This run uses the ASAP7 PDK with modified .lib files. The gates' delay, capacitance and power values were changed, so the results differ from those of the original ASAP7. The other PDK files (.lef, .gds, wire RC) are unchanged.

===== src/rtl/lb_debounce_if.sv =====
// ---------------------------------------------------------------------------
// lb_debounce_if : raw button pin in, debounced level and edge strobes out.
// Rev 1.0
// ---------------------------------------------------------------------------
`default_nettype none

interface lb_debounce_if;
  logic btn_in;
  logic db_level;
  logic db_press;
  logic db_release;

  modport slave (
    input  btn_in,
    output db_level,
    output db_press,
    output db_release
  );

  modport master (
    output btn_in,
    input  db_level,
    input  db_press,
    input  db_release
  );
endinterface

`default_nettype wire


===== src/rtl/lb_debounce.sv =====
// ---------------------------------------------------------------------------
// lb_debounce : synchronizes and debounces a push-button; registered level
//               plus one-clock press/release strobes.   Rev 1.0
// ---------------------------------------------------------------------------
`default_nettype none

module lb_debounce #(
  parameter int unsigned STABLE_COUNT  = 1000000,
  parameter int unsigned CNT_WIDTH     = 20,
  parameter bit          ACTIVE_LOW_IN = 1'b1
) (
  input  logic         clk,
  input  logic         resetb,
  lb_debounce_if.slave db_if
);

  typedef enum logic [1:0] {
    REL     = 2'd0,
    REL_CHK = 2'd1,
    PRS     = 2'd2,
    PRS_CHK = 2'd3
  } state_t;

  localparam logic [CNT_WIDTH-1:0] c_cnt_last = CNT_WIDTH'(STABLE_COUNT - 1);
  localparam logic [CNT_WIDTH-1:0] c_cnt_one  = CNT_WIDTH'(1);
  localparam logic [CNT_WIDTH-1:0] c_cnt_zero = '0;

  logic                 sync1_q;
  logic                 sync2_q;
  logic                 w_pressed;
  state_t               state_q;
  logic [CNT_WIDTH-1:0] cnt_q;
  logic                 level_q;
  logic                 press_q;
  logic                 release_q;

  // Sync flops reset to the idle pin level so reset never looks like a press.
  always_ff @(posedge clk or negedge resetb) begin
    if (!resetb) begin
      sync1_q <= ACTIVE_LOW_IN;
      sync2_q <= ACTIVE_LOW_IN;
    end else begin
      sync1_q <= db_if.btn_in;
      sync2_q <= sync1_q;
    end
  end

  assign w_pressed = sync2_q ^ ACTIVE_LOW_IN;

  always_ff @(posedge clk or negedge resetb) begin
    if (!resetb) begin
      state_q   <= REL;
      cnt_q     <= c_cnt_zero;
      level_q   <= 1'b0;
      press_q   <= 1'b0;
      release_q <= 1'b0;
    end else begin
      press_q   <= 1'b0;
      release_q <= 1'b0;
      case (state_q)
        REL: begin
          if (w_pressed) begin
            state_q <= REL_CHK;
            cnt_q   <= c_cnt_one;
          end
        end
        REL_CHK: begin
          if (!w_pressed) begin
            state_q <= REL;
            cnt_q   <= c_cnt_zero;
          end else if (cnt_q == c_cnt_last) begin
            state_q <= PRS;
            cnt_q   <= c_cnt_zero;
            level_q <= 1'b1;
            press_q <= 1'b1;
          end else begin
            cnt_q <= cnt_q + c_cnt_one;
          end
        end
        PRS: begin
          if (!w_pressed) begin
            state_q <= PRS_CHK;
            cnt_q   <= c_cnt_one;
          end
        end
        PRS_CHK: begin
          if (w_pressed) begin
            state_q <= PRS;
            cnt_q   <= c_cnt_zero;
          end else if (cnt_q == c_cnt_last) begin
            state_q   <= REL;
            cnt_q     <= c_cnt_zero;
            level_q   <= 1'b0;
            release_q <= 1'b1;
          end else begin
            cnt_q <= cnt_q + c_cnt_one;
          end
        end
        default: begin
          state_q <= REL;
          cnt_q   <= c_cnt_zero;
          level_q <= 1'b0;
        end
      endcase
    end
  end

  assign db_if.db_level   = level_q;
  assign db_if.db_press   = press_q;
  assign db_if.db_release = release_q;

endmodule

`default_nettype wire


===== src/flat_wrapper.sv =====
// flat-port wrapper written by rule: the top's interface ports become plain ports
module lb_debounce_flat 
#(
  parameter int unsigned STABLE_COUNT  = 1000000,
  parameter int unsigned CNT_WIDTH     = 20,
  parameter bit          ACTIVE_LOW_IN = 1'b1
)
  (clk, resetb, db_if_btn_in, db_if_db_level, db_if_db_press, db_if_db_release);
  lb_debounce_if db_if_i ();
  input  logic clk;
  input  logic resetb;
  input wire logic [$bits(db_if_i.btn_in)-1:0] db_if_btn_in;
  output wire logic [$bits(db_if_i.db_level)-1:0] db_if_db_level;
  output wire logic [$bits(db_if_i.db_press)-1:0] db_if_db_press;
  output wire logic [$bits(db_if_i.db_release)-1:0] db_if_db_release;
  assign db_if_i.btn_in = db_if_btn_in;
  assign db_if_db_level = db_if_i.db_level;
  assign db_if_db_press = db_if_i.db_press;
  assign db_if_db_release = db_if_i.db_release;
  lb_debounce #(.STABLE_COUNT(STABLE_COUNT), .CNT_WIDTH(CNT_WIDTH), .ACTIVE_LOW_IN(ACTIVE_LOW_IN)) u_core (.clk(clk), .resetb(resetb), .db_if(db_if_i));
endmodule

===== config.mk =====
export PLATFORM = asap7
export DESIGN_NAME = lb_debounce_flat
export DESIGN_NICKNAME = d
export VERILOG_FILES = /design/src/rtl/lb_debounce_if.sv /design/src/rtl/lb_debounce.sv /design/src/flat_wrapper.sv
export SDC_FILE = /design/constraint.sdc
export NUM_CORES = 1
export LEC_CHECK = 0
export BUFFER_PORTS_ARGS = -buffer_cell BUFx2_ASAP7_75t_R
export CORE_ASPECT_RATIO = 1.1
export CORE_MARGIN = 2
export CORE_UTILIZATION = 25
export CORNER = TC
export CTS_BUF_LIST = BUFx4_ASAP7_75t_R BUFx8_ASAP7_75t_R
export DETAILED_ROUTE_END_ITERATION = 10
export GPL_TIMING_DRIVEN = 0
export SLEW_MARGIN = 20
export SYNTH_ARGS = -nofsm -noshare
export SYNTH_HDL_FRONTEND = slang
export SYNTH_SLANG_ARGS = --single-unit
export TC_NLDM_LIB_FILES = /design/modified/asap7sc7p5t_AO_RVT_TT_nldm_211120.lib /design/modified/asap7sc7p5t_INVBUF_RVT_TT_nldm_220122.lib /design/modified/asap7sc7p5t_OA_RVT_TT_nldm_211120.lib /design/modified/asap7sc7p5t_SIMPLE_RVT_TT_nldm_211120.lib /design/modified/asap7sc7p5t_SEQ_RVT_TT_nldm_220123.lib
export TNS_END_PERCENT = 30

===== constraint.sdc =====
# times in ps, capacitances in fF
create_clock -name clk -period 410 [get_ports clk]
set_input_delay 41 -clock clk [delete_from_list [all_inputs] [get_ports clk]]
set_output_delay 41 -clock clk [all_outputs]
set_load 2 [all_outputs]

===== asap7_excerpts/config.mk =====
# Some lines of asap7/config.mk
# The design's config.mk overrides what is set with ?=.
export DONT_USE_CELLS          = *x1p*_ASAP7* *xp*_ASAP7*
export DONT_USE_CELLS          += SDF* ICG*
export IO_PLACER_H             ?= M4
export IO_PLACER_V             ?= M5
export PLACE_DENSITY ?= 0.60
export MIN_ROUTING_LAYER       ?= M2
export MIN_CLK_ROUTING_LAYER   ?= M4
export MAX_ROUTING_LAYER       ?= M7

===== asap7_excerpts/tech.lef =====
# Some lines of asap7/lef/asap7_tech_1x_201209.lef
LAYER M2
  TYPE ROUTING ;
  DIRECTION HORIZONTAL ;
  WIDTH 0.018 ;
  PITCH 0.045 0.036 ;
END M2
LAYER M3
  TYPE ROUTING ;
  DIRECTION VERTICAL ;
  PITCH 0.036 ;
  WIDTH 0.018 ;
END M3
LAYER M4
  TYPE ROUTING ;
  DIRECTION HORIZONTAL ;
  PITCH 0.048 ;
  WIDTH 0.024 ;
END M4
LAYER M5
  TYPE ROUTING ;
  DIRECTION VERTICAL ;
  PITCH 0.048 ;
  WIDTH 0.024 ;
END M5
LAYER M6
  TYPE ROUTING ;
  DIRECTION HORIZONTAL ;
  PITCH 0.064 ;
  WIDTH 0.032 ;
END M6
LAYER M7
  TYPE ROUTING ;
  DIRECTION VERTICAL ;
  PITCH 0.064 ;
  WIDTH 0.032 ;
  TYPE ROUTING ;
  DIRECTION VERTICAL ;
END M7
# Some lines of asap7/lef/asap7sc7p5t_28_R_1x_220121a.lef
SITE asap7sc7p5t
  CLASS CORE ;
  SIZE 0.054 BY 0.270 ;
END asap7sc7p5t

===== asap7_excerpts/setRC.tcl =====
# Some lines of asap7/setRC.tcl
# Resistance in kohm and capacitance in fF, per um of wire. Final timing uses extracted values instead.
set_layer_rc -layer M2 -resistance 4.62311E-02 -capacitance 1.84542E-01
set_layer_rc -layer M3 -resistance 3.63251E-02 -capacitance 1.53955E-01
set_layer_rc -layer M4 -resistance 2.03083E-02 -capacitance 1.89434E-01
set_layer_rc -layer M5 -resistance 1.93005E-02 -capacitance 1.71593E-01
set_layer_rc -layer M6 -resistance 1.18619E-02 -capacitance 1.76146E-01
set_layer_rc -layer M7 -resistance 1.25311E-02 -capacitance 1.47030E-01
set_wire_rc -signal -resistance 3.23151E-02 -capacitance 1.73323E-01
set_wire_rc -clock -resistance 5.13971E-02 -capacitance 1.44549E-01

===== asap7_excerpts/modified/cells.lib =====
/* Modified .lib (not the original ASAP7 values) */
/* Excerpt of the modified library that the flow read. Cells: for some kinds of gate, the type with
   the most instances after synthesis of the first run. It also covers part of the worst setup path
   after synthesis of the first run. Delay tables are given for some arcs of that path, cut to the
   rows and columns near its slews and loads. Of an arc's conditions, only those that set its delay
   on the path are kept. Further tables are examples, with their first few index points only. Units
   and nominal conditions, the same in each file, are given once. Everything else is left out. */
/* /design/modified/asap7sc7p5t_AO_RVT_TT_nldm_211120.lib (modified) */
library (asap7sc7p5t_AO_RVT_TT_nldm_211120) {
  delay_model : table_lookup;
  capacitive_load_unit (1,ff);
  leakage_power_unit : "1pW";
  time_unit : "1ps";
  voltage_unit : "1V";
  nom_voltage : 0.7;
  lu_table_template (delay_template_7x7_x1) {
    variable_1 : input_net_transition;
    variable_2 : total_output_net_capacitance;
  }
  power_lut_template (power_template_7x7_x1) {
    variable_1 : input_transition_time;
    variable_2 : total_output_net_capacitance;
  }
  cell (AO21x1_ASAP7_75t_R) {
    area : 0.08748;
    leakage_power () {
      value : 167.44;
    }
    pin (Y) {
      direction : output;
      function : "(A1 * A2) + (B)";
      timing () {
        related_pin : "A1";
        timing_sense : positive_unate;
        timing_type : combinational;
        cell_rise (delay_template_7x7_x1) {
          index_1 ("5, 10, 20");
          index_2 ("0.72, 1.44, 2.88");
          values ( \
            "20.5308, 24.5604, 31.8827", \
            "21.895, 25.9227, 33.2383", \
            "24.4009, 28.4328, 35.7633" \
          );
        }
      }
      internal_power () {
        related_pin : "B";
        when : "(!A1 * !A2)";
        rise_power (power_template_7x7_x1) {
          index_1 ("5, 10");
          index_2 ("0.72, 1.44, 2.88");
          values ( \
            "0.0849005, 0.0883058, 0.0910938", \
            "0.0814061, 0.0846191, 0.0875095" \
          );
        }
      }
    }
    pin (A1) {
      direction : input;
      capacitance : 0.589387;
      rise_capacitance : 0.589387;
      fall_capacitance : 0.580328;
    }
    pin (A2) {
      direction : input;
      capacitance : 0.604221;
      rise_capacitance : 0.604221;
      fall_capacitance : 0.603787;
    }
    pin (B) {
      direction : input;
      capacitance : 0.604981;
      rise_capacitance : 0.598381;
      fall_capacitance : 0.604981;
    }
  }
}
/* /design/modified/asap7sc7p5t_INVBUF_RVT_TT_nldm_220122.lib (modified) */
library (asap7sc7p5t_INVBUF_RVT_TT_nldm_211120) {
  lu_table_template (delay_template_7x7_x1) {
    variable_1 : input_net_transition;
    variable_2 : total_output_net_capacitance;
  }
  power_lut_template (power_template_7x7_x1) {
    variable_1 : input_transition_time;
    variable_2 : total_output_net_capacitance;
  }
  cell (BUFx2_ASAP7_75t_R) {
    area : 0.0729;
    leakage_power () {
      value : 326.058;
    }
    pin (Y) {
      direction : output;
      function : "A";
    }
    pin (A) {
      direction : input;
      capacitance : 0.528936;
      rise_capacitance : 0.528936;
      fall_capacitance : 0.528888;
    }
  }
  cell (BUFx3_ASAP7_75t_R) {
    area : 0.08748;
    pin (Y) {
      direction : output;
      function : "A";
      timing () {
        related_pin : "A";
        timing_sense : positive_unate;
        timing_type : combinational;
        cell_fall (delay_template_7x7_x1) {
          index_1 ("20, 40");
          index_2 ("2.88, 5.76, 11.52");
          values ( \
            "27.6295, 31.889, 39.3028", \
            "34.8357, 39.2364, 46.8714" \
          );
        }
      }
    }
    pin (A) {
      direction : input;
      capacitance : 0.623294;
      rise_capacitance : 0.623294;
      fall_capacitance : 0.62327;
    }
  }
  cell (INVx1_ASAP7_75t_R) {
    area : 0.04374;
    leakage_power () {
      value : 132.501;
    }
    pin (Y) {
      direction : output;
      function : "!A";
      timing () {
        related_pin : "A";
        timing_sense : negative_unate;
        timing_type : combinational;
        cell_rise (delay_template_7x7_x1) {
          index_1 ("5, 10, 20");
          index_2 ("0.72, 1.44, 2.88");
          values ( \
            "8.21951, 11.7111, 18.5348", \
            "10.3522, 13.8229, 20.6024", \
            "13.7959, 18.1696, 25.1859" \
          );
        }
      }
      internal_power () {
        related_pin : "A";
        rise_power (power_template_7x7_x1) {
          index_1 ("5, 10, 20");
          index_2 ("0.72, 1.44");
          values ( \
            "0.132518, 0.135985", \
            "0.126698, 0.129969", \
            "0.124658, 0.126726" \
          );
        }
      }
    }
    pin (A) {
      direction : input;
      capacitance : 0.570334;
      rise_capacitance : 0.570334;
      fall_capacitance : 0.570075;
    }
  }
}
/* /design/modified/asap7sc7p5t_OA_RVT_TT_nldm_211120.lib (modified) */
library (asap7sc7p5t_OA_RVT_TT_nldm_211120) {
  lu_table_template (delay_template_7x7_x1) {
    variable_1 : input_net_transition;
    variable_2 : total_output_net_capacitance;
  }
  cell (OA21x2_ASAP7_75t_R) {
    area : 0.10206;
    leakage_power () {
      value : 232.947;
    }
    pin (Y) {
      direction : output;
      function : "(A1 * B) + (A2 * B)";
      timing () {
        related_pin : "B";
        timing_sense : positive_unate;
        timing_type : combinational;
        when : "(A1 * !A2)";
        cell_rise (delay_template_7x7_x1) {
          index_1 ("10, 20");
          index_2 ("1.44, 2.88, 5.76");
          values ( \
            "25.238, 29.2816, 36.3139", \
            "27.7556, 31.7928, 38.8123" \
          );
        }
      }
    }
    pin (A1) {
      direction : input;
      capacitance : 0.726636;
      rise_capacitance : 0.71676;
      fall_capacitance : 0.726636;
    }
    pin (A2) {
      direction : input;
      capacitance : 0.766207;
      rise_capacitance : 0.76494;
      fall_capacitance : 0.766207;
    }
    pin (B) {
      direction : input;
      capacitance : 0.750177;
      rise_capacitance : 0.750177;
      fall_capacitance : 0.740295;
    }
  }
}
/* /design/modified/asap7sc7p5t_SIMPLE_RVT_TT_nldm_211120.lib (modified) */
library (asap7sc7p5t_SIMPLE_RVT_TT_nldm_211120) {
  lu_table_template (delay_template_7x7_x1) {
    variable_1 : input_net_transition;
    variable_2 : total_output_net_capacitance;
  }
  cell (AND3x1_ASAP7_75t_R) {
    area : 0.08748;
    leakage_power () {
      value : 264.999;
    }
    pin (Y) {
      direction : output;
      function : "(A * B * C)";
      timing () {
        related_pin : "A";
        timing_sense : positive_unate;
        timing_type : combinational;
        cell_rise (delay_template_7x7_x1) {
          index_1 ("5, 10");
          index_2 ("0.72, 1.44");
          values ( \
            "40.74, 47.7752", \
            "43.1501, 50.2734" \
          );
        }
      }
    }
    pin (A) {
      direction : input;
      capacitance : 0.548472;
      rise_capacitance : 0.547865;
      fall_capacitance : 0.548472;
    }
    pin (B) {
      direction : input;
      capacitance : 0.514304;
      rise_capacitance : 0.514304;
      fall_capacitance : 0.503224;
    }
    pin (C) {
      direction : input;
      capacitance : 0.51363;
      rise_capacitance : 0.51363;
      fall_capacitance : 0.501528;
    }
  }
  cell (NAND2x1_ASAP7_75t_R) {
    area : 0.08748;
    leakage_power () {
      value : 149.626;
    }
    pin (Y) {
      direction : output;
      function : "(!A) + (!B)";
      timing () {
        related_pin : "A";
        timing_sense : negative_unate;
        timing_type : combinational;
        cell_rise (delay_template_7x7_x1) {
          index_1 ("5, 10, 20");
          index_2 ("0.72, 1.44");
          values ( \
            "14.0091, 18.0108", \
            "16.3249, 20.4579", \
            "21.2634, 25.3186" \
          );
        }
      }
    }
    pin (A) {
      direction : input;
      capacitance : 1.38626;
      rise_capacitance : 1.38626;
      fall_capacitance : 1.33556;
    }
    pin (B) {
      direction : input;
      capacitance : 1.38646;
      rise_capacitance : 1.38438;
      fall_capacitance : 1.38646;
    }
  }
  cell (NOR2x1_ASAP7_75t_R) {
    area : 0.08748;
    leakage_power () {
      value : 181.359;
    }
    pin (Y) {
      direction : output;
      function : "(!A * !B)";
      timing () {
        related_pin : "A";
        timing_sense : negative_unate;
        timing_type : combinational;
        cell_rise (delay_template_7x7_x1) {
          index_1 ("5, 10, 20");
          index_2 ("0.72, 1.44");
          values ( \
            "17.9476, 23.3731", \
            "20.8552, 26.3235", \
            "25.4717, 31.5566" \
          );
        }
      }
    }
    pin (A) {
      direction : input;
      capacitance : 1.42193;
      rise_capacitance : 1.36852;
      fall_capacitance : 1.42193;
    }
    pin (B) {
      direction : input;
      capacitance : 1.4444;
      rise_capacitance : 1.4444;
      fall_capacitance : 1.44089;
    }
  }
  cell (OR2x2_ASAP7_75t_R) {
    area : 0.08748;
    leakage_power () {
      value : 199.747;
    }
    pin (Y) {
      direction : output;
      function : "(A) + (B)";
    }
    pin (A) {
      direction : input;
      capacitance : 0.50165;
      rise_capacitance : 0.490503;
      fall_capacitance : 0.50165;
    }
    pin (B) {
      direction : input;
      capacitance : 0.515556;
      rise_capacitance : 0.515556;
      fall_capacitance : 0.514363;
    }
  }
  cell (OR5x1_ASAP7_75t_R) {
    area : 0.11664;
    pin (Y) {
      direction : output;
      function : "(A) + (B) + (C) + (D) + (E)";
      timing () {
        related_pin : "D";
        timing_sense : positive_unate;
        timing_type : combinational;
        cell_fall (delay_template_7x7_x1) {
          index_1 ("5, 10, 20, 40, 80");
          index_2 ("0.72, 1.44, 2.88");
          values ( \
            "59.8857, 65.9434, 75.7038", \
            "61.4067, 67.4953, 77.2155", \
            "64.1147, 70.1793, 79.933", \
            "68.8708, 74.953, 84.6781", \
            "76.185, 82.425, 92.3756" \
          );
        }
      }
    }
    pin (A) {
      direction : input;
      capacitance : 0.511494;
      rise_capacitance : 0.511494;
      fall_capacitance : 0.510144;
    }
    pin (B) {
      direction : input;
      capacitance : 0.46497;
      rise_capacitance : 0.453574;
      fall_capacitance : 0.46497;
    }
    pin (C) {
      direction : input;
      capacitance : 0.463326;
      rise_capacitance : 0.451603;
      fall_capacitance : 0.463326;
    }
    pin (D) {
      direction : input;
      capacitance : 0.46395;
      rise_capacitance : 0.452471;
      fall_capacitance : 0.46395;
    }
    pin (E) {
      direction : input;
      capacitance : 0.500885;
      rise_capacitance : 0.488574;
      fall_capacitance : 0.500885;
    }
  }
  cell (TIEHIx1_ASAP7_75t_R) {
    area : 0.04374;
    leakage_power () {
      value : 1.20126;
    }
    pin (H) {
      direction : output;
      function : "1";
    }
  }
  cell (XOR2x2_ASAP7_75t_R) {
    area : 0.16038;
    leakage_power () {
      value : 416.373;
    }
    pin (Y) {
      direction : output;
      function : "(A * !B) + (!A * B)";
      timing () {
        related_pin : "B";
        timing_sense : negative_unate;
        timing_type : combinational;
        when : "A";
        cell_rise (delay_template_7x7_x1) {
          index_1 ("20, 40");
          index_2 ("1.44, 2.88");
          values ( \
            "51.3256, 56.4801", \
            "59.3174, 64.5614" \
          );
        }
      }
    }
    pin (A) {
      direction : input;
      capacitance : 0.920837;
      rise_capacitance : 0.839147;
      fall_capacitance : 0.920837;
    }
    pin (B) {
      direction : input;
      capacitance : 0.972031;
      rise_capacitance : 0.972031;
      fall_capacitance : 0.964337;
    }
  }
}
/* /design/modified/asap7sc7p5t_SEQ_RVT_TT_nldm_220123.lib (modified) */
library (asap7sc7p5t_SEQ_RVT_TT_nldm_220123) {
  lu_table_template (delay_template_7x7) {
    variable_1 : input_net_transition;
    variable_2 : total_output_net_capacitance;
  }
  power_lut_template (passive_power_template_7x1) {
    variable_1 : input_transition_time;
  }
  cell (DFFASRHQNx1_ASAP7_75t_R) {
    area : 0.37908;
    leakage_power () {
      value : 525.17;
    }
    pin (QN) {
      direction : output;
      function : "IQN";
      timing () {
        related_pin : "CLK";
        timing_sense : non_unate;
        timing_type : rising_edge;
        cell_fall (delay_template_7x7) {
          index_1 ("5, 10, 20");
          index_2 ("2.88, 5.76, 11.52");
          values ( \
            "83.348, 100, 126.802", \
            "85.4923, 102.144, 128.953", \
            "89.6597, 106.315, 133.125" \
          );
        }
      }
    }
    pin (CLK) {
      direction : input;
      capacitance : 0.560108;
      rise_capacitance : 0.560108;
      fall_capacitance : 0.557926;
      internal_power () {
        when : "(!D * !RESETN * !SETN * !QN)";
        rise_power (passive_power_template_7x1) {
          index_1 ("5, 10");
          values ( \
            "0.224292, 0.221851" \
          );
        }
      }
    }
    pin (D) {
      direction : input;
      capacitance : 0.679632;
      rise_capacitance : 0.679632;
      fall_capacitance : 0.676094;
    }
    pin (RESETN) {
      direction : input;
      capacitance : 0.895146;
      rise_capacitance : 0.895146;
      fall_capacitance : 0.892162;
    }
    pin (SETN) {
      direction : input;
      capacitance : 1.30613;
      rise_capacitance : 1.30346;
      fall_capacitance : 1.30613;
    }
    ff (IQN,IQNN) {
      clear : "!SETN";
      clocked_on : "CLK";
      next_state : "!D";
      preset : "!RESETN";
    }
  }
}

# results with the modified .lib
==> The excerpt's cells in the synthesized netlist of the first run <==
{ "synth_cell_usage": {"columns": ["cell_type", "count", "area_um2"], "rows": [
  ["INVx1", 28, 1.225],
  ["DFFASRHQNx1", 27, 10.235],
  ["AO21x1", 25, 2.187],
  ["AND3x1", 8, 0.700],
  ["OR2x2", 7, 0.612],
  ["OA21x2", 6, 0.612],
  ["NOR2x1", 6, 0.525],
  ["OR5x1", 5, 0.583],
  ["NAND2x1", 4, 0.350],
  ["BUFx2", 4, 0.292],
  ["XOR2x2", 2, 0.321],
  ["BUFx3", 2, 0.175],
  ["TIEHIx1", 1, 0.044],
  ["other types (16)", 33, 3.616],
  ["all cells", 158, 21.476]
]} }

==> Worst setup path after synthesis of the first run, arc by arc <==
OpenSTA, ideal clock, no wires.
{ "synth_launch": {"path_kind": "flip-flop to flip-flop", "launch_clock_arrival_ps": 0.0} }
{ "synth_arcs": {"columns": ["cell_type", "arc", "edge_in_out", "input_slew_ps", "fanout", "output_load_fF", "cell_delay_ps", "t_out_ps"], "rows": [
  ["DFFASRHQNx1", "CLK -> QN", "rise -> fall", 0.0, 4, 3.22, 83.2, 83.2],
  ["OR5x1", "D -> Y", "fall -> fall", 50.0, 1, 0.62, 69.9, 153.0],
  ["BUFx3", "A -> Y", "fall -> fall", 21.1, 7, 4.71, 30.7, 183.8],
  ["OR3x1", "A -> Y", "fall -> fall", 17.5, 1, 1.19, 41.9, 225.7],
  ["BUFx6f", "A -> Y", "fall -> fall", 20.5, 9, 6.62, 27.6, 253.3],
  ["OR5x1", "D -> Y", "fall -> fall", 14.1, 2, 1.47, 68.8, 322.1],
  ["XOR2x2", "B -> Y", "fall -> rise", 29.6, 1, 0.75, 52.7, 374.8],
  ["OA21x2", "B -> Y", "rise -> rise", 13.6, 1, 0.68, 24.0, 398.8]
]} }
{ "synth_path_end": {"arrival_ps": 398.8, "required_ps": 385.9, "setup_slack_ps": -12.9} }

# results with the modified .lib
==> flow_metrics.py, run 1 <==
metrics = {
    "power": {
        "p_leak_nw": 40.61,
        "power.density_nw_per_um2": 3566,
        "ir_drop_v": 0.001280,
    },
    "placed_design": {
        "dpl-instance-area_um2": 25.02,
        "place.gp.congestion": 0.5420,
        "io_buffers": 5,
        "place_ws_ps": -17.90,
        "dp_hpwl_um": 258.3,
    },
    "floorplan": {
        "io_pins": 6,
        "die_y_um": 13.72,
        "start_util_pct": 25.98,
        "fp.dieArea_um2": 176.1,
        "num_rows": 35,
        "coreArea_um2": 82.67,
        "die_w_um": 12.84,
    },
    "clock_tree": {
        "clock_sinks": 27,
        "clk_path_buf_depth": 2,
        "cts_buffers": 3,
        "cts_tree": "done",
        "cts_max_level": 1,
        "clk_pin_slew_ps": 38,
        "clkLatencyLatePin_ps": 67,
        "cts_root_buffer": "BUFx4",
    },
    "global_route": {
        "grt_pass1_wl_um": 631,
        "track_usage_pct": 2.623,
        "overflow": 0,
        "first_global_vias": 1404,
        "grt_max_degree": 28,
    },
    "setup_path": {
        "cp_max_fo": 5,
        "crit_path_end_kind": "register",
        "cp_common_cell": "OR5x1",
        "r2r_cells": 7,
        "reg2reg_slack_ps": 4,
        "crit-reg2reg-launch": "u_core.cnt_q[1]",
        "regToRegEndpoint": "u_core.cnt_q[18]",
        "worstPathArrival_ps": 458,
        "crit_required_ps": 462,
        "crit_path_start": "u_core.cnt_q[1]",
        "start_kind": "register",
        "max_stage_delay_ps": 92,
        "path_cells": "OR5x1 -> BUFx3 -> OR3x1 -> BUFx6f -> OR5x1 -> XOR2x2 -> OA21x2",
        "cp_slowest_cell": "DFFASRHQNx1",
        "crit_type": "reg2reg",
    },
    "yosys": {
        "synth_xor_area_share_pct": 1.494,
        "async_flop_share_pct": 100.0,
        "synth.distinct_cells": 29,
        "synth_common_cells": "INVx1 (28), DFFASRHQNx1 (27), AO21x1 (25)",
        "synth_fa_ha_area_share_pct": 0,
        "netlist.area_leader.share_pct": 47.66,
        "ys.flop_type": "DFFASRHQNx1",
        "yosysSeqAreaShare_pct": 47.66,
        "yosysTopAreaCell": "DFFASRHQNx1",
        "avgSynthCellArea_um2": 0.1359,
        "synth_most_common_cell": "INVx1",
        "yosys.area_share.simple_pct": 21.66,
        "ys_ff_latch": 27,
        "syn-cell-area_um2": 21.48,
        "synth_area_leaders": "DFFASRHQNx1 (48%), AO21x1 (10%), INVx1 (5.7%), AND3x1 (3.3%), OA21x2 (2.9%)",
        "synth_compound_area_share_pct": 19.48,
        "synth_comb_area_leader": "simple AND/OR/NAND/NOR gates",
        "synth_warnings": 1,
        "synth_cells": 158,
    },
    "timing": {
        "finalCritPeriodShare_pct": 99.14,
        "min_period_ps": 406.5,
        "finalWorstSetupSlack_ps": 3.524,
        "setup_viol": 0,
        "rsz0062_at_grt": "yes",
        "hold_viol": 0,
        "hold_slack_ps": 4.056,
        "relSlewSlack_pct": 49.82,
        "slew_violations": 0,
        "tns_ps": 0,
        "worst_slew_pin_slew_ps": 160.6,
        "max_freq_ghz": 2.460,
        "fin_skew_ps": 5.061,
    },
    "routing": {
        "drt-initial-drc-count": 54,
        "wl_m2_um": 153,
        "wl_per_cell_um": 1.358,
        "drtAntennaViolNets": 0,
        "drtPass1Iterations": 4,
        "drt-total-wl_um": 383,
        "viasPerCell": 5.539,
        "vias": 1562,
        "drc": 0,
        "wl_m3_um": 192,
        "dr_wl_m4_um": 30,
    },
    "outcome": {
        "status": "complete, no violations",
    },
    "min_path": {
        "hold_start": "db_if_btn_in",
        "whs_path_depth": 3,
        "hp-class": "in2reg",
        "whs_endpoint": "u_core.sync1_q",
    },
    "cells_and_area": {
        "drive_above_1_share_pct": 28.30,
        "area.growth.synth_to_final_pct": 26.95,
        "fin_area_um2": 27.26,
        "final_nets": 216,
        "antenna_cells": 0,
    },
    "job": {
        "max_cap_viol_count": 0,
    },
}
-- cells by family after synthesis --
group	Yosys count
simple gates	49
compound gates	42
buf+inv	37
flops	27
xor+xnor	2
other cells	1
-- layer usage --
layer,up-vias,GRT usage (%),share of wire [%]
M1,615,-,-
M2,856,6.180,40
M3,84,5.179,50
M4,7,0.6548,7.8
M5,0,0.6784,1.6
M6,0,0,0
M7,-,0,0
-- registers in the layout, summed over array words and instances, names as in the netlist --
register	count
u_core.cnt_q	20
u_core.state_q	2
u_core.db_if.db_level	1
u_core.db_if.db_press	1
u_core.db_if.db_release	1
u_core.sync1_q	1
u_core.sync2_q	1
-- power breakdown --
group	internal, mW	switching, mW
sequential	0.0388	0.00124
clock	0.0132	0.0288
combinational	0.00526	0.00992
total	0.0573	0.0399
-- final cells by class --
class                      count  area [um^2]
tie                           27        1.181
inverter                      29        1.283
tap                           70        2.041
sequential                    27        10.24
timing repair buffer          24        2.041
clock buffer                   3       0.3062
multi-input combinational     93        9.244
buffer                         8       0.8311
fill                         423        55.40
clock inverter                 1       0.1021
-- metrics by stage --
step,instances,utilization (%),power (mW)
after CTS,277,32.26,0.09844
after global routing,282,32.98,0.1019
after detailed placement,259,30.26,0.05561
after floorplan,184,-,0.05218
after global placement,259,30.26,0.05545
final,282,32.98,0.09722
-- placed cells by master (no fill, tap or decap), drive strengths merged --
master,n
AO21,26
NAND2,4
OA31,1
AO32,3
OR3,7
INV,30
AND2,2
AO22,1
NOR2,7
OAI21,4
AND4,2
BUF,35
OR4,5
TIEHI,27
OA21,6
XOR2,2
OA211,1
AND5,1
OR5,5
AND3,9
DFFASRHQN,27
OR2,7
-- how the worst max path moves through the flow --
| stage | to | slack, ps | cells after the start |
|---|---|---|---|
| 4_1_cts | u_core.cnt_q[18] | -7 | 7 |
| 6_report | u_core.cnt_q[18] | 4 | 7 |
| 3_5_place_dp | u_core.cnt_q[18] | -18 | 7 |
| 2_1_floorplan | u_core.cnt_q[18] | -6 | 7 |
| 5_1_grt | u_core.cnt_q[18] | -5 | 7 |
| 3_3_place_gp | u_core.cnt_q[18] | -17 | 7 |
-- worst max-delay path, delay by kind of cell, from the launching register on --
kind	cells	cell delay (ps)
compound gates	1	24
xor+xnor	1	54
buf+inv	2	54
flops	1	92
simple gates	3	166
-- what timing repair did --
item	in CTS	in global routing
resized for setup	0	4
setup buffers	11	5
endpoints found under the hold margin	26	0
pin swaps	5	9
endpoints found under the setup margin	11	11
hold buffers	3	0
No activity file was read; power rests on OpenSTA's default activity.
==> inputs of run 2 (changes only) <==
- ABC_AREA: default -> 1
# results with the modified .lib
==> run 2 against run 1 <==
  * Clock-buffer cell count is the same
  * Total power increased by 57%
  * Fmax grew 5.1%
  * Largest power group is now combinational cells
  * Highest routed layer unchanged
==> flow_metrics.py, run 2 <==
metrics = {
    "outcome": {
        "status": "complete, no violations",
    },
    "routing": {
        "viasPerCell": 5.331,
        "dr_wl_m4_um": 18,
        "drc": 0,
        "wl_m3_um": 209,
        "wl_m2_um": 176,
        "drt-total-wl_um": 411,
        "top_layer_used": "M5",
        "vias": 1546,
        "drt-initial-drc-count": 44,
        "drtPass1Iterations": 2,
        "drtAntennaViolNets": 0,
        "wl_per_cell_um": 1.417,
    },
    "cells_and_area": {
        "multi_input_area_um2": 12.54,
        "max_flop_register": "u_core.cnt_q",
        "mostFrequentLayoutCells": "DFFASRHQNx1 (27), TIEHIx1 (27), INVx1 (19)",
        "reg_top3": "u_core.cnt_q x20, u_core.state_q x2",
        "fin_area_um2": 29.64,
        "final_nets": 218,
        "fin_util_pct": 30.40,
        "area.growth.synth_to_final_pct": 17.04,
        "largest_reg_flops": 20,
        "fill_cells": 435,
        "fin_cells": 290,
        "antenna_cells": 0,
        "ff_latch_area_um2": 10.24,
        "drive_above_1_share_pct": 28.97,
    },
    "global_route": {
        "grt_pass1_wl_um": 705,
        "grt_max_degree": 28,
        "track_usage_pct": 2.715,
        "first_global_vias": 1520,
        "overflow": 0,
    },
    "timing": {
        "fin_skew_ps": 4.161,
        "worst_slew_pin_slew_ps": 162.0,
        "tns_ps": 0,
        "slew_violations": 0,
        "rsz0062_at_grt": "no",
        "relSlewSlack_pct": 49.38,
        "setup_viol": 0,
        "min_period_ps": 386.9,
        "hold_viol": 0,
        "finalCritPeriodShare_pct": 94.36,
        "max_freq_ghz": 2.585,
    },
    "clock_tree": {
        "cts_max_level": 1,
        "cts_hold_buf": 3,
        "cts_root_buffer": "BUFx4",
        "cts_resized": 0,
        "cts_buffers": 3,
        "cts_tree": "done",
        "clk_path_buf_depth": 2,
        "cts_setup_buffers": 0,
        "clkLatencyLatePin_ps": 66,
        "clk_pin_slew_ps": 36,
        "clock_sinks": 27,
    },
    "setup_path": {
        "cp_slowest_cell": "DFFASRHQNx1",
        "crit_path_end_kind": "register",
        "cp_max_fo": 10,
        "path_cells": "INVx3 -> NAND2x2 -> NOR2x2 -> NAND2x2 -> OR2x2 -> OAI21x1 -> BUFx6f -> OAI22x1",
        "worstPathArrival_ps": 430,
        "max_stage_delay_ps": 105,
        "r2r_cells": 8,
        "crit_required_ps": 453,
        "crit_type": "reg2reg",
        "cp_common_cell": "NAND2x2",
        "start_kind": "register",
    },
    "power": {
        "p_leak_nw": 38.88,
        "power.density_nw_per_um2": 5163,
        "ir_drop_v": 0.001827,
    },
    "floorplan": {
        "io_pins": 6,
        "die_w_um": 13.60,
        "fp.dieArea_um2": 197.9,
        "die_y_um": 14.56,
        "num_rows": 38,
        "coreArea_um2": 97.51,
        "start_util_pct": 25.97,
    },
    "yosys": {
        "yosysSeqAreaShare_pct": 40.41,
        "synth_warnings": 1,
        "synth_most_common_cell": "DFFASRHQNx1",
        "synth_area_leaders": "DFFASRHQNx1 (40%), OAI21x1 (6.4%), NAND2x1 (6.2%), OAI22x1 (5.2%), OR4x1 (4.8%)",
        "synth.distinct_cells": 31,
        "ys_ff_latch": 27,
        "synth_cells": 176,
        "synth_common_cells": "DFFASRHQNx1 (27), INVx1 (19), NAND2x1 (18)",
        "netlist.area_leader.share_pct": 40.41,
        "syn-cell-area_um2": 25.33,
        "ys.flop_type": "DFFASRHQNx1",
        "yosysTopAreaCell": "DFFASRHQNx1",
        "async_flop_share_pct": 100.0,
        "avgSynthCellArea_um2": 0.1439,
    },
    "placed_design": {
        "place.gp.congestion": 0.5493,
        "dp_cells": 283,
        "dp_hpwl_um": 306.8,
        "dpl-instance-area_um2": 29.04,
        "io_buffers": 5,
    },
    "min_path": {
        "whs_path_depth": 3,
        "hp-class": "in2reg",
    },
    "job": {
        "max_cap_viol_count": 0,
    },
}
[run 2: cell count changes after synthesis, moves of 5 or more]
cell,before,now
AO21x1,25,3
NAND2x1,4,18
OAI21x1,4,14
INVx1,28,19
OAI22x1,0,9
AND3x1,8,0
OR3x1,6,13
OR4x1,5,12
INVx2,1,6
OR5x1,5,0
XNOR2x2,0,5
XOR2x2,2,7
[run 2: power breakdown]
group	internal [mW]	switching (mW)	leakage (nW)	total, mW
Combinational	0.0204	0.0414	30.6	0.0618
Clock	0.0126	0.0278	1.05	0.0403
Sequential	0.0454	0.00550	7.19	0.0509
Total	0.0783	0.0747	38.9	0.153
[run 2: through the flow]
stage | setup slack, ps | total power [mW] | hold slack, ps
2_1_floorplan | 49.46 | 0.1066 | 7.932
3_3_place_gp | 28.85 | 0.1141 | 46.83
3_5_place_dp | 28.34 | 0.1143 | 47.06
4_1_cts | 23.27 | 0.1552 | 4.657
5_1_grt | 6.739 | 0.1609 | 3.176
6_report | 23.11 | 0.1530 | 6.532
[run 2: final timing paths]
| kind | startpoint | end | slack [ps] |
|---|---|---|---|
| worst max-delay path | u_core.cnt_q[14] | u_core.cnt_q[12] | 23 |
| worst min-delay path | db_if_btn_in | u_core.sync1_q | 7 |
| worst max register to register | u_core.cnt_q[14] | u_core.cnt_q[12] | 23 |
| worst min register to register | u_core.sync1_q | u_core.sync2_q | 61 |
| max in group asynchronous | resetb | u_core.sync2_q | 317 |
| min in group asynchronous | resetb | u_core.cnt_q[3] | 9 |
[run 2: final cells by class]
cell class / count / area share, %
Timing Repair Buffer: 8 / 1.968
Clock inverter: 1 / 0.2459
Inverter: 28 / 4.722
Sequential cell: 27 / 34.53
Clock buffer: 3 / 1.033
Multi-Input combinational cell: 110 / 42.30
Tap cell: 76 / 7.477
Tie cell: 27 / 3.984
Buffer: 10 / 3.738
[run 2: cells by family (layout without fill, tap and decap cells)]
logic type	Yosys count	after routing	share of synthesized area (%)
AND/OR/NAND/NOR	63	63	24.41
XOR/XNOR	12	12	7.599
AO/OA/AOI/OAI	35	35	17.50
other	1	27	0.1727
buffers and inverters	38	50	9.902
flip-flops	27	27	40.41
[run 2: worst max-delay path, delay by kind of cell (launching register included)]
family          cells  cell delay (ps)
simple gates        4              135
compound gates      2               50
buf+inv             2               69
flops               1              105
[run 2: routing by layer]
| metal | vias up | GRT usage, % |
|---|---|---|
| M7 | - | 0 |
| M6 | 0 | 0 |
| M5 | 0 | 0.7351 |
| M4 | 7 | 0.7917 |
| M3 | 30 | 5.636 |
| M2 | 881 | 5.957 |
| M1 | 628 | - |
==> inputs of run 3 (changes only) <==
- ABC_AREA: 1 -> default
- BUFFER_PORTS_ARGS: -buffer_cell BUFx2_ASAP7_75t_R -> -buffer_cell BUFx3_ASAP7_75t_R
- PLACE_DENSITY: default -> 0.44
# results with the modified .lib
==> run 3 against run 2 <==
  * Clock power fell by 4%
  * Clock skew rose by 0.79 ps
  * Critical path depth fell by 1
  * Total power fell by 38%
  * First-iteration DRC count rose by 73%
  * Clock-buffer cell count did not move
  * Non-clock buffer count rose by 15
  * Final cell count fell by 2.4%
  * Fmax fell by 5.9%
  * Sequential power fell by 21%
  * Combinational power fell by 74%
  * Register-to-register slack got worse by 24 ps
  * The run now ends with negative setup slack unresolved
  * Critical path type unchanged
==> flow_metrics.py, run 3 (synthesis results as in run 1) <==
metrics = {
    "timing": {
        "rsz0062_at_grt": "yes",
        "setup_viol": 1,
        "finalCritPeriodShare_pct": 100.3,
        "slew_violations": 0,
        "tns_ps": -1.212,
        "fin_skew_ps": 4.951,
        "max_freq_ghz": 2.432,
        "min_period_ps": 411.2,
        "hold_slack_ps": 6.096,
        "finalWorstSetupSlack_ps": -1.212,
        "worst_slew_pin_slew_ps": 153.7,
        "relSlewSlack_pct": 51.95,
        "hold_viol": 0,
    },
    "global_route": {
        "first_global_vias": 1426,
        "use_m3_pct": 5.730,
        "grt_pass1_wl_um": 692,
        "busiest_layer": "M2",
        "overflow": 0,
        "grt_max_degree": 26,
        "use_m4_pct": 0.8354,
        "track_usage_pct": 2.975,
        "m2_usage_pct": 7.038,
    },
    "placed_design": {
        "place_ws_ps": -18.76,
        "io_buffers": 5,
        "place.gp.congestion": 0.5265,
        "dp_hpwl_um": 278.7,
    },
    "floorplan": {
        "coreArea_um2": 82.67,
        "num_rows": 35,
        "io_pins": 6,
        "fp.dieArea_um2": 176.1,
        "start_util_pct": 25.98,
        "die_y_um": 13.72,
        "die_w_um": 12.84,
    },
    "routing": {
        "drc": 0,
        "vias": 1563,
        "drt-total-wl_um": 422,
        "drtPass1Iterations": 3,
        "wl_m2_um": 176,
        "drt-initial-drc-count": 76,
        "wl_per_cell_um": 1.491,
        "wl_m3_um": 207,
        "drtAntennaViolNets": 0,
        "dr_wl_m4_um": 29,
        "viasPerCell": 5.523,
    },
    "setup_path": {
        "cp_slowest_cell": "DFFASRHQNx1",
        "cp_common_cell": "OR5x1",
        "cp_max_fo": 9,
        "cpLargestDelayFamily": "simple AND/OR/NAND/NOR gates",
        "path_cells": "OR5x1 -> BUFx3 -> OR3x1 -> BUFx6f -> OR5x1 -> XOR2x2 -> OA21x2",
        "max_stage_delay_ps": 84,
        "crit-reg2reg-launch": "u_core.cnt_q[4]",
        "r2r_cells": 7,
        "start_kind": "register",
        "crit_path_end_kind": "register",
        "regToRegEndpoint": "u_core.cnt_q[18]",
        "reg2reg_slack_ps": -1,
        "critPathBufInv": 2,
        "crit_type": "reg2reg",
        "crit_required_ps": 456,
        "worstPathArrival_ps": 457,
    },
    "min_path": {
        "whs_endpoint": "u_core.sync1_q",
        "hp-class": "in2reg",
        "whs_path_depth": 3,
        "hold_start": "db_if_btn_in",
    },
    "clock_tree": {
        "cts_max_level": 1,
        "clkLatencyLatePin_ps": 66,
        "clock_sinks": 27,
        "clk_path_buf_depth": 2,
        "clk_pin_slew_ps": 37,
        "cts_root_buffer": "BUFx4",
        "cts_buffers": 3,
        "cts_tree": "done",
    },
    "job": {
        "max_cap_viol_count": 0,
    },
    "cells_and_area": {
        "drive_above_1_share_pct": 28.64,
        "antenna_cells": 0,
        "max_flop_register": "u_core.cnt_q",
        "final_nets": 217,
        "largest_reg_flops": 20,
        "reg_top3": "u_core.cnt_q x20, u_core.state_q x2",
        "fin_util_pct": 32.89,
        "fill_cells": 434,
        "mostFrequentLayoutCells": "INVx1 (29), DFFASRHQNx1 (27), TIEHIx1 (27)",
        "area.growth.synth_to_final_pct": 26.61,
        "final_common_cell": "INVx1",
    },
    "power": {
        "ir_drop_v": 0.001230,
        "power.density_nw_per_um2": 3493,
        "p_leak_nw": 39.04,
    },
    "outcome": {
        "status": "finished, violations left",
        "failed_checks": "negative setup slack",
    },
}
[run 3: final cells by class]
type	count	area, um^2	area share [%]
Buffer	8	0.7873	2.895
Sequential cell	27	10.24	37.64
Timing Repair Buffer	25	2.100	7.721
Tap cell	70	2.041	7.507
Tie cell	27	1.181	4.343
Multi-Input combinational cell	93	9.215	33.89
Clock buffer	3	0.3062	1.126
Clock inverter	1	0.04374	0.1609
Inverter	29	1.283	4.718
[run 3: worst max path at each step]
stage,startpoint,endpoint,cells after the start
6_report,u_core.cnt_q[4],u_core.cnt_q[18],7
5_1_grt,u_core.cnt_q[1],u_core.cnt_q[18],7
4_1_cts,u_core.cnt_q[4],u_core.cnt_q[18],7
3_5_place_dp,u_core.cnt_q[2],u_core.cnt_q[18],7
3_3_place_gp,u_core.cnt_q[2],u_core.cnt_q[18],7
2_1_floorplan,u_core.cnt_q[2],u_core.cnt_q[18],7
[run 3: report_power, final]
group,leakage [nW],total (mW),switching (mW),internal (mW)
Combinational,30.9,0.0161,0.0102,0.00583
Clock,0.922,0.0388,0.0269,0.0119
Sequential,7.18,0.0401,0.00126,0.0388
[run 3: through the flow]
stage / power, mW / area, um^2 / cells
floorplan: 0.05218 / 22.61 / 184
global placement: 0.05584 / 25.09 / 259
detailed placement: 0.05593 / 25.09 / 259
CTS: 0.09596 / 26.61 / 277
global route: 0.09996 / 27.19 / 283
finish: 0.09499 / 27.19 / 283
[run 3: worst min-delay path: cells and delay by family]
family	cells	cell delay, ps
buf+inv	3	55
[run 3: what timing repair did]
| action | in CTS | in global routing |
|---|---|---|
| pin swaps | 6 | 1 |
| hold buffers | 6 | 0 |
| setup endpoints to repair | 13 | 10 |
| gates resized for setup | 1 | 1 |
| setup buffers | 8 | 6 |
| hold endpoints to repair | 26 | 0 |
[run 3: layer usage]
metal,part of all wire [%],vias up
M4,6.9,7
M1,-,617
M7,0,-
M6,0,0
M3,49,61
M5,1.9,0
M2,42,878
